File: config.mk
export PLATFORM = ihp-sg13g2
export DESIGN_NAME = mem_stage
export DESIGN_NICKNAME = d
export VERILOG_FILES = /design/src/rtl/cpu_pkg.sv /design/src/rtl/mem_stage_load_align.sv /design/src/rtl/mem_stage.sv
export SDC_FILE = /design/constraint.sdc
export NUM_CORES = 1
export LEC_CHECK = 0
export BUFFER_PORTS_ARGS = -buffer_cell sg13g2_buf_2
export CAP_MARGIN = 10
export CORE_UTILIZATION = 49
export DETAILED_ROUTE_END_ITERATION = 16
export PLACE_DENSITY_LB_ADDON = 0.2
export RECOVER_POWER = 50
export SETUP_SLACK_MARGIN = 0.2
export SLEW_MARGIN = 0
export SYNTH_ARGS = -nofsm -noshare
export SYNTH_HDL_FRONTEND = slang
export SYNTH_SLANG_ARGS = --single-unit
File: constraint.sdc
create_clock -name clk -period 1.1 [get_ports clk]
set_input_delay 0.11 -clock clk [delete_from_list [all_inputs] [get_ports clk]]
set_output_delay 0.11 -clock clk [all_outputs]
set_load 0.005 [all_outputs]
File: src/rtl/cpu_pkg.sv
// Shared pipeline types and helpers for the CPU datapath stages.
package cpu_pkg;

  localparam int unsigned Xlen = 32;

  // Load/store width encodings in funct3
  localparam logic [2:0] LB  = 3'b000;
  localparam logic [2:0] LH  = 3'b001;
  localparam logic [2:0] LW  = 3'b010;
  localparam logic [2:0] LBU = 3'b100;
  localparam logic [2:0] LHU = 3'b101;
  localparam logic [2:0] SB  = 3'b000;
  localparam logic [2:0] SH  = 3'b001;
  localparam logic [2:0] SW  = 3'b010;

  typedef enum logic [1:0] {IDLE, REQ, WAIT_RSP} mem_state_e;

  typedef struct packed {
    logic            valid;
    logic [Xlen-1:0] pc;
    logic [Xlen-1:0] alu_result;
    logic [Xlen-1:0] rs2_data;
    logic [4:0]      rd;
    logic            reg_write;
    logic            mem_read;
    logic            mem_write;
    logic [2:0]      funct3;
  } ex_reg_d;

  typedef struct packed {
    logic            valid;
    logic [Xlen-1:0] pc;
    logic [4:0]      rd;
    logic            reg_write;
    logic [Xlen-1:0] result;
    logic            misaligned;
  } mem_reg_d;

  // size is funct3[1:0]: 00 byte, 01 half, 10 word, 11 unchecked
  function automatic logic is_misaligned(logic [1:0] size, logic [1:0] addr_lo);
    return ((size == 2'b01) && addr_lo[0]) || ((size == 2'b10) && (addr_lo != 2'b00));
  endfunction

  function automatic logic [3:0] store_be(logic [1:0] size, logic [1:0] addr_lo);
    logic [3:0] be;
    unique case (size)
      2'b00:   be = 4'b0001 << addr_lo;
      2'b01:   be = 4'b0011 << addr_lo;
      default: be = 4'b1111;
    endcase
    return be;
  endfunction

  // Replicate the store data across lanes so byte enables alone select the target
  function automatic logic [Xlen-1:0] store_wdata(logic [1:0] size, logic [Xlen-1:0] rs2);
    logic [Xlen-1:0] wdata;
    unique case (size)
      2'b00:   wdata = {4{rs2[7:0]}};
      2'b01:   wdata = {2{rs2[15:0]}};
      default: wdata = rs2;
    endcase
    return wdata;
  endfunction

endpackage

File: src/rtl/mem_stage_load_align.sv
// Load data alignment: selects the addressed byte/halfword and extends it.
module load_align
  import cpu_pkg::*;
(
  input  logic [Xlen-1:0] rdata,
  input  logic [1:0]      addr_lo,
  input  logic [2:0]      funct3,
  output logic [Xlen-1:0] result
);

  logic [7:0]  byte_sel;
  logic [15:0] half_sel;

  // Lane select followed by sign/zero extension; unknown widths fall back to a word
  always_comb begin
    unique case (addr_lo)
      2'd0:    byte_sel = rdata[7:0];
      2'd1:    byte_sel = rdata[15:8];
      2'd2:    byte_sel = rdata[23:16];
      default: byte_sel = rdata[31:24];
    endcase
    half_sel = addr_lo[1] ? rdata[31:16] : rdata[15:0];
    case (funct3)
      LB:      result = {{(Xlen-8){byte_sel[7]}}, byte_sel};
      LBU:     result = {{(Xlen-8){1'b0}}, byte_sel};
      LH:      result = {{(Xlen-16){half_sel[15]}}, half_sel};
      LHU:     result = {{(Xlen-16){1'b0}}, half_sel};
      default: result = rdata;
    endcase
  end

endmodule

File: src/rtl/mem_stage.sv
// Memory-access stage: issues loads/stores to data memory, aligns load data
// and drives the MEM/WB register, stalling EX while an access is outstanding.
module mem_stage
  import cpu_pkg::*;
#(
  parameter int unsigned XLEN    = 32,
  parameter int unsigned DMEM_AW = 32
) (
  input  logic               clk,
  input  logic               reset,
  input  ex_reg_d            ex_in,
  output mem_reg_d           mem_out,
  output logic               stall,
  output logic               dmem_req_valid,
  input  logic               dmem_req_ready,
  output logic               dmem_we,
  output logic [DMEM_AW-1:0] dmem_addr,
  output logic [3:0]         dmem_be,
  output logic [XLEN-1:0]    dmem_wdata,
  input  logic               dmem_rsp_valid,
  input  logic [XLEN-1:0]    dmem_rdata
);

  mem_state_e state_q, state_d;
  mem_reg_d   mem_d;

  // Request fields held from issue until the access completes
  logic [Xlen-1:0] req_addr_q;
  logic [Xlen-1:0] req_wdata_q;
  logic [Xlen-1:0] req_pc_q;
  logic [3:0]      req_be_q;
  logic            req_load_q;
  logic [2:0]      req_funct3_q;
  logic [4:0]      req_rd_q;
  logic            req_reg_write_q;

  logic            ex_is_mem;
  logic            ex_is_load;
  logic            ex_misaligned;
  logic            ex_issue;
  logic [3:0]      ex_be;
  logic [Xlen-1:0] ex_wdata;

  logic            cur_load;
  logic [Xlen-1:0] cur_addr;
  logic [3:0]      cur_be;
  logic [Xlen-1:0] cur_wdata;
  logic [Xlen-1:0] load_result;

  // Decode the incoming EX bundle; a load wins when both mem_read and mem_write are set
  always_comb begin
    ex_is_mem     = ex_in.mem_read | ex_in.mem_write;
    ex_is_load    = ex_in.mem_read;
    ex_misaligned = is_misaligned(ex_in.funct3[1:0], ex_in.alu_result[1:0]);
    ex_issue      = (state_q == IDLE) & ex_in.valid & ex_is_mem & ~ex_misaligned;
    ex_be         = ex_is_load ? 4'b0000 : store_be(ex_in.funct3[1:0], ex_in.alu_result[1:0]);
    ex_wdata      = ex_is_load ? '0 : store_wdata(ex_in.funct3[1:0], ex_in.rs2_data);
  end

  // Request fields come straight from EX in IDLE, from the latches afterwards
  always_comb begin
    if (state_q == IDLE) begin
      cur_load  = ex_is_load;
      cur_addr  = ex_in.alu_result;
      cur_be    = ex_be;
      cur_wdata = ex_wdata;
    end else begin
      cur_load  = req_load_q;
      cur_addr  = req_addr_q;
      cur_be    = req_be_q;
      cur_wdata = req_wdata_q;
    end
  end

  assign dmem_we    = dmem_req_valid & ~cur_load;
  assign dmem_addr  = DMEM_AW'({cur_addr[Xlen-1:2], 2'b00});
  assign dmem_be    = cur_be;
  assign dmem_wdata = XLEN'(cur_wdata);

  load_align u_load_align (
    .rdata   (Xlen'(dmem_rdata)),
    .addr_lo (req_addr_q[1:0]),
    .funct3  (req_funct3_q),
    .result  (load_result)
  );

  // State register
  always_ff @(posedge clk or negedge reset) begin
    if (!reset) begin
      state_q <= IDLE;
    end else begin
      state_q <= state_d;
    end
  end

  // Next-state logic
  always_comb begin
    state_d = state_q;
    unique case (state_q)
      IDLE: begin
        if (ex_issue) begin
          if (!dmem_req_ready)  state_d = REQ;
          else if (ex_is_load)  state_d = WAIT_RSP;
        end
      end
      REQ: begin
        if (dmem_req_ready) state_d = req_load_q ? WAIT_RSP : IDLE;
      end
      WAIT_RSP: begin
        if (dmem_rsp_valid) state_d = IDLE;
      end
      default: state_d = IDLE;
    endcase
  end

  // Outputs: request valid, stall and the next MEM/WB contents (bubble by default)
  always_comb begin
    dmem_req_valid = 1'b0;
    stall          = 1'b0;
    mem_d          = '0;
    unique case (state_q)
      IDLE: begin
        dmem_req_valid = ex_issue;
        // A store accepted immediately completes this cycle, so no hold is needed
        stall          = ex_issue & ~(dmem_req_ready & ~ex_is_load);
        if (ex_in.valid) begin
          mem_d.pc     = ex_in.pc;
          mem_d.rd     = ex_in.rd;
          mem_d.result = ex_in.alu_result;
          if (!ex_is_mem) begin
            mem_d.valid     = 1'b1;
            mem_d.reg_write = ex_in.reg_write;
          end else if (ex_misaligned) begin
            mem_d.valid      = 1'b1;
            mem_d.misaligned = 1'b1;
          end else if (dmem_req_ready && !ex_is_load) begin
            mem_d.valid = 1'b1;
          end
        end
      end
      REQ: begin
        dmem_req_valid = 1'b1;
        stall          = ~(dmem_req_ready & ~req_load_q);
        if (dmem_req_ready && !req_load_q) begin
          mem_d.valid  = 1'b1;
          mem_d.pc     = req_pc_q;
          mem_d.rd     = req_rd_q;
          mem_d.result = req_addr_q;
        end
      end
      WAIT_RSP: begin
        stall = ~dmem_rsp_valid;
        if (dmem_rsp_valid) begin
          mem_d.valid     = 1'b1;
          mem_d.pc        = req_pc_q;
          mem_d.rd        = req_rd_q;
          mem_d.reg_write = req_reg_write_q;
          mem_d.result    = load_result;
        end
      end
      default: ;
    endcase
  end

  // Capture request fields when a memory op is issued from IDLE
  always_ff @(posedge clk or negedge reset) begin
    if (!reset) begin
      req_addr_q      <= '0;
      req_wdata_q     <= '0;
      req_pc_q        <= '0;
      req_be_q        <= '0;
      req_load_q      <= 1'b0;
      req_funct3_q    <= '0;
      req_rd_q        <= '0;
      req_reg_write_q <= 1'b0;
    end else if (ex_issue) begin
      req_addr_q      <= ex_in.alu_result;
      req_wdata_q     <= ex_wdata;
      req_pc_q        <= ex_in.pc;
      req_be_q        <= ex_be;
      req_load_q      <= ex_is_load;
      req_funct3_q    <= ex_in.funct3;
      req_rd_q        <= ex_in.rd;
      req_reg_write_q <= ex_in.reg_write;
    end
  end

  // MEM/WB pipeline register
  always_ff @(posedge clk or negedge reset) begin
    if (!reset) begin
      mem_out <= '0;
    end else begin
      mem_out <= mem_d;
    end
  end

endmodule

==> metrics.md, run 1 <==
| Metric | Value |
|---|---|
| Outcome | finished, violations left |
| Violated checks | hold timing, fanout limit, setup timing |
| Largest family of logic cells by synthesized area | multiplexers |
| Drt first-iter violations | approximately 600 |
| Compound-gate portion of the synthesized area | 0.105 |
| Die span in y | 224 microns |
| DP Area | about 21000 sq um |
| Cells after synthesis | around 850 |
| Worst-case reg-to-reg path depth | 10 |
| N_taps | 0 |
| Worst setup EP type | output port |
| Clock tree buffer depth | 3 |
| Global-route wire length before repair | 65000 microns |
| DRC errors left | 0 |
| CP Max Fanout | 7 |
| Placed cells | about 1.2k |
| Final core occ | 0.729 |
| Clock latency on the worst-skew pair | roughly 0.37 ns |
| Setup TNS | -32.52 ns |
| Post-route setup slack | -0.239 ns |
| # IOs | 287 |
| CP Buf/Inv Count | 5 |
| Layout fillers | roughly 1.4k |
| RSZ-0062 raised after global routing | yes |
| Max cap viols | 0 |
| Initial antenna violation count | 0 |
| Initial Utilization | 0.502 |
| Die Wd | between 200 and 250 microns |
| Clock sink count | 184 |
| Min-delay src | dmem_rsp_valid |
| Final #Nets | 1560 |
| Final hold slack | -0.00239 ns |
| Largest net degree at the start of global routing | 17 |
| Pwr/cell area | roughly 990 nW/um^2 |
| Final Non-Filler Cells | around 1.4k |
| Cell variety after synth | 28 |
| Dpl ws | -0.0379 ns |
| CTS Buf Count | 49 |
| Worst path top cell family by delay | buffers and inverters |
| Vias | 8465 |
| N_diodes | 0 |
| Hold Path End | state_q[1] |
| DR WL/cell | between 30 and 40 microns |
| Vias per inst | 5.95 |
| Synthesis-to-layout area growth | 45.3% |
| Critical path startpoint category | register |
| Core Region | 34900 sq um |
| Sequential area share after synthesis | 0.514 |
| Crit path from | state_q[1] |
| Vias in the first global route | approximately 9k |
| R2R Path End | req_wdata_q[2] |
| Reg-to-Reg Start | state_q[1] |
| Mapped cell area | 17500 sq um |
| Root buf cell | buf_8 |
| Layout Skew | 0.00751 ns |
| Max-fanout violation count | 1 |
| Htree depth | 5 |
| Synth Register Bits | about 180 |
| Flop-to-flop setup slack | -0.19 ns |
| Gp weighted congestion | ~0.58 |
| Buffers on Ports | around 280 |
| Hold depth | 3 |
| Maximum clock rate | ~750 MHz |
| Critical Path AT | 1.23 ns |
| Worst hold path class | in2reg |
| Fin crit share | 1.22 |
| Worst path slowest cell | dfrbpq_2 |
| Clock transition at the registers of the reported paths | roughly 0.03 ns |
| Leak pwr | ~870 nW |
| Post-synthesis simple-gate area fraction | 0.115 |
| WP depth | 7 |
| Max Slew Vio Count | 0 |
| Gr usage total | 0.112 |
| Min cycle time layout | between 1 and 1.5 ns |
| WL final | ~44000 microns |
| # setup viols final | between 200 and 250 |
| Crit path required time | between 0.9 and 1 ns |
| Std cell rows | 49 |
| DP HPWL | about 33000 microns |
| Worst Tran Pin Value | 0.255 ns |
| Die footprint | between 50000 and 60000 sq um |
| Share of layout cells above drive strength 1 | 0.320 |
| Mux contribution to synthesized area | 0.196 |
| Metal3 wire length | 19400 microns |
| Metal2 wire length | around 23000 microns |
| Final ANT Viol Nets | 0 |
| Final Instance Area | about 25000 sq um |
| Ys flop type | dfrbpq_1 |
| Mean Syn Cell Area | a little over 20 sq um |
| WL Metal4 | between 1500 and 2000 microns |
| Setup Crit Path Kind | reg2out |
| Yosys warns | 1 |
| Hold Fails Final Rpt | 1 |
| Slew HR | 0.898 |
| GRT overflow | 0 |
| CTS tree | built |
| DR pass1 iterations | 4 |
| Worst-case vdd ir drop | between 20 and 25 mV |
| Total Power | 25.1 mW |
| XOR/XNOR Fraction of Synth Area | 0 |
| Slowest stage delay, CP | about 0.19 ns |
| Cell Chain, Critical Path | or2_1, buf_2, buf_16, buf_8, buf_8, mux2_1, buf_2 |
[cell usage after synthesis (8+ instances only)]
master / number / area share
and4_1: 10 / 0.0083
nor2b_1: 20 / 0.010
buf_2: 25 / 0.013
a221oi_1: 25 / 0.021
and3_1: 17 / 0.012
inv_1: 10 / 0.0031
buf_16: 10 / 0.026
nand2b_1: 34 / 0.018
o21ai_1: 47 / 0.024
nand3_1: 11 / 0.0057
nand2_1: 35 / 0.014
nor2_1: 17 / 0.0070
dfrbpq_1: 184 / 0.51
buf_1: 31 / 0.013
a22oi_1: 23 / 0.014
a21o_1: 42 / 0.030
nand3b_1: 8 / 0.0058
a21oi_1: 30 / 0.016
and2_1: 47 / 0.024
mux2_1: 189 / 0.20
[placed cells by master, fill, tap and decap left out, types with 30 or more instances in the layout]
cell type      count
a21o_1            42
a21oi_1           30
and2_1            46
buf_1            127
buf_16            47
buf_2            313
buf_8             70
dfrbpq_1         179
dlygate4sd3_1     83
mux2_1           188
nand2_1           35
nand2b_1          33
o21ai_1           47
[where the power goes]
| part | switching (mW) | internal [mW] | total (mW) |
|---|---|---|---|
| sequential | 0.665 | 11.4 | 12.1 |
| clock | 2.10 | 4.35 | 6.45 |
| combinational | 2.47 | 4.08 | 6.55 |
[worst max-delay path by stage]
stage	end	slack (ns)
floorplan	req_addr_q[1]	-0.07
global placement	mem_out[1]	-0.02
detailed placement	mem_out[42]	-0.04
CTS	dmem_wdata[7]	-0.25
global route	dmem_wdata[7]	-0.32
finish	dmem_addr[11]	-0.24
[final cells by class]
cell class / instances / area, sq um / share of cell area
multi-input cells: 571 / 7320 / 0.287
flip-flops and latches: 184 / 9020 / 0.354
tie cells: 2 / 14.5 / 0.000570
clock buffers: 50 / 1510 / 0.0593
repair buffers: 598 / 7500 / 0.295
clock inverters: 8 / 43.5 / 0.00171
inverters: 10 / 54.4 / 0.00214
[repair_timing]
action	in CTS	in global routing
cloned	0	0
endpoints found under the setup margin	252	251
pin swaps	12	6
hold endpoints to repair	135	1
resized for setup	89	36
hold buffers	82	1
setup buffers	24	15
[sequential cells by signal, indices dropped and copies added, names as in the netlist]
name and cells:
req_load_q 1, state_q 2, req_pc_q 32, req_funct3_q 3, req_reg_write_q 1, req_wdata_q 32
req_addr_q 32, req_be_q 4, mem_out 72, req_rd_q 5
[kinds of logic (layout without fill, tap and decap cells)]
family	Yosys count	after routing
flops	184	184
simple gates	215	215
other cells	1	2
compound gates	167	167
buf+inv	89	666
mux	189	189
[worst register-to-register path: cells and delay by family (launching register included)]
kind / cells / stage delay, ns
buffers and inverters: 6 / 0.47
DFF: 1 / 0.19
muxes: 1 / 0.15
and+or+nand+nor: 3 / 0.36
[routing by layer]
metal,GRT usage,share of wire,up-vias
Metal5,0,0.00091,-
Metal4,0.00226,0.040,2
Metal3,0.177,0.44,252
Metal2,0.280,0.52,3909
Metal1,-,-,4302
Power figures use the tool's default switching activity.
==> run 2: changes to the inputs <==
Settings changed: CORE_UTILIZATION 49 to 52.
Clock period 1.1 ns to 1.45 ns, I/O delays scaled along.
==> run 2 against run 1 <==
Compared with the run above: power down 27%; setup slack better by 0.33 ns; global-route usage up 0.46 points; clock-buffer cell count down 1; the run ends with fanout limit unresolved; clock power down 24%; worst hold slack better by 0.045 ns; critical path depth unchanged; non-clock buffer count down 48; first-iteration DRC count down 26%; highest routed layer unchanged; sequential cell count unchanged.
==> metrics.md, run 2 (synthesis gave the netlist of run 1 again) <==
| Metric | Value |
|---|---|
| Worst Tran Pin Value | 0.343 ns (+0.0883 ns) |
| Internal power | 14.5 mW (-27%) |
| Std cell rows | 48 (-2.0%) |
| DP HPWL | 32500 microns (-2.2%) |
| Critical path startpoint category | register |
| Final Instance Area | 23900 sq um (-6.1%) |
| Buffers on Ports | 284 (unchanged) |
| N_taps | 0 (unchanged) |
| Die footprint | 47800 sq um (-4.9%) |
| Htree depth | 5 (unchanged) |
| Fin crit share | 0.938 |
| Flop-to-flop setup slack | 0.19 ns (+0.38 ns) |
| Leak pwr | 803 nW (-7.3%) |
| R2R Path End | mem_out[65] |
| Drt first-iter violations | 432 (-26%) |
| Multi-input gate area | 7310 sq um (about the same) |
| Slowest stage delay, CP | 0.18 ns (about the same) |
| Most frequent cells in the layout | buf_2, mux2_1, buf_1, dfrbpq_1, dlygate4sd3_1 |
| Min cycle time layout | between 1 and 1.5 ns |
| GRT overflow | 0 (unchanged) |
| Gp weighted congestion | 0.584 (+1.5%) |
| CP Max Fanout | 3 (-4) |
| Violated checks | fanout limit |
| Vias | 8245 (-2.6%) |
| Clock latency on the worst-skew pair | 0.39 ns (+0.02 ns) |
| CTS tree | built |
| Final hold slack | 0.0425 ns (+0.0449 ns) |
| Largest register by flop count | mem_out |
| Gr usage total | 0.117 (+0.00461) |
| Worst setup EP type | output port |
| # setup viols final | 0 (-100%) |
| DRC errors left | 0 (unchanged) |
| Initial antenna violation count | 0 (unchanged) |
| Largest net degree at the start of global routing | 17 (unchanged) |
| Pwr/cell area | 770 nW/um^2 (-22%) |
| Clock sink count | 184 (unchanged) |
| Core Region | 33200 sq um (-5.0%) |
| Share of layout cells above drive strength 1 | 0.249 (-0.0708) |
| Flop pwr share | 0.499 (+0.017) |
| Cell Chain, Critical Path | or2_1, nor3_2, and2_2, buf_8, buf_16, or2_1, buf_2 |
| Worst-case vdd ir drop | 17.9 mV (-13%) |
| Die span in y | 219 microns (-2.5%) |
| Top cell by count, worst path | or2_1 |
| Critical Path End | dmem_req_valid |
| Maximum clock rate | 735 MHz |
| Final #Nets | 1512 (-3.1%) |
| WL final | 43200 microns (-2.1%) |
| Setup Crit Path Kind | reg2out |
| Hold Fails Final Rpt | 0 (-1) |
| Max-fanout violation count | 1 (unchanged) |
| Clock power frac | 0.267 (+0.010) |
| Slew HR | 0.863 (-0.0352) |
| # IOs | 287 (unchanged) |
| Vias per inst | 6.00 (+0.87%) |
| Final ANT Viol Nets | 0 (unchanged) |
| Synthesis-to-layout area growth | 36.4% |
| Outcome | finished, violations left |
| Max reg flops | 72 (unchanged) |
| RSZ-0062 raised after global routing | yes |
| FF+latch area | 9020 sq um (about the same) |
| Layout Skew | 0.0297 ns (+0.0222 ns) |
| N_diodes | 0 (unchanged) |
| Crit path required time | 1.31 ns (+0.32 ns) |
| Clock transition at the registers of the reported paths | 0.03 ns (about the same) |
| Final core occ | 0.721 (-0.00830) |
| Die Wd | 219 microns (-2.5%) |
| Total net switching power | 3.89 mW (-26%) |
| Logic pwr share | 0.234 (-0.027) |
| Clock tree buffer depth | 3 (unchanged) |
| Worst-case reg-to-reg path depth | 9 (-1) |
| Switch share | 0.211 (+0.00253) |
| Reg-to-Reg Start | state_q[0] |
| Critical Path AT | 1.22 ns (about the same) |
| Global-route wire length before repair | 63700 microns (-2.1%) |
| Worst path slowest cell | dfrbpq_2 |
| Crit path from | state_q[0] |
| Commonest non-fill, non-tap cell in the layout | buf_2 |
| Max Slew Vio Count | 0 (unchanged) |
| DR pass1 iterations | 4 (unchanged) |
| Initial Utilization | 0.528 (+0.0266) |
| Max cap viols | 0 (unchanged) |
| Root buf cell | buf_8 |
| Worst hold path class | in2reg |
| CTS Buf Count | 49 (unchanged) |
| DR WL/cell | 31.5 microns (+1.4%) |
| Layout fillers | 1437 (-0.28%) |
| DP Area | 20200 sq um (-4.5%) |
| Vias in the first global route | 8545 (-3.5%) |
==> run 2: changes by cell type in the layout (fill, tap and decap cells not counted), sizes merged <==
cell and change:
buf -57, dlygate4sd3 +8
==> run 2: worst min-delay path by stage <==
stage | start | endpoint | slack (ns) | cells after the start
floorplan | reset | mem_out[0] | 0.24 | 0
global placement | req_reg_write_q | mem_out[33] | 0.30 | 2
detailed placement | req_pc_q[9] | mem_out[48] | 0.30 | 1
CTS | ex_in[44] | req_addr_q[1] | 0.001 | 2
global route | dmem_rdata[31] | mem_out[32] | 0.007 | 3
finish | ex_in[4] | req_load_q | 0.04 | 2
==> run 2: cell type report <==
| cell class | instances | area share |
|---|---|---|
| flip-flops and latches | 184 | 0.377 |
| repair buffers | 550 | 0.249 |
| inverters | 10 | 0.00228 |
| clock buffers | 49 | 0.0629 |
| tie cells | 2 | 0.000607 |
| clock inverters | 8 | 0.00182 |
| multi-input cells | 571 | 0.306 |
==> run 2: repair_timing <==
item,CTS,global route
endpoints found under the hold margin,127,7
resized for setup,61,33
hold buffers,84,7
setup buffers,21,5
setup endpoints to repair,185,155
pin swaps,6,2
==> run 2: critical path: cells and delay by family (launching register included) <==
family | cells | cell delay, ns
flip-flops | 1 | 0.18
AND/OR/NAND/NOR | 4 | 0.44
buffers and inverters | 3 | 0.23
==> run 2: stage by stage <==
step / total power, mW / TNS (ns) / worst slack, ns / instances
2_1_floorplan: 11.5 / 0 / 0.279 / 846
3_3_place_gp: 12.9 / 0 / 0.134 / 1199
3_5_place_dp: 12.9 / -0.922 / -0.0623 / 1200
4_1_cts: 18.3 / 0 / 0.0439 / 1362
5_1_grt: 19.1 / 0 / 0.0373 / 1374
6_report: 18.4 / 0 / 0.0898 / 1374
==> run 2: power by group through the flow <==
| stage | Sequential, mW | Combinational (mW) | Clock, mW |
|---|---|---|---|
| after floorplan | 9.04 | 2.48 | 0 |
| after global placement | 9.19 | 3.67 | 0 |
| after detailed placement | 9.19 | 3.73 | 0 |
| after CTS | 9.16 | 4.14 | 4.95 |
| final | 9.18 | 4.30 | 4.92 |
| after global routing | 9.26 | 4.63 | 5.18 |
==> run 2: metal layers <==
metal | part of all wire | vias up | wire [microns] | track usage
Metal5 | 0.0012 | - | 51 | 0
Metal4 | 0.033 | 5 | 1420 | 0.00452
Metal3 | 0.44 | 223 | 19200 | 0.185
Metal2 | 0.52 | 3808 | 22500 | 0.288
Metal1 | - | 4209 | - | -
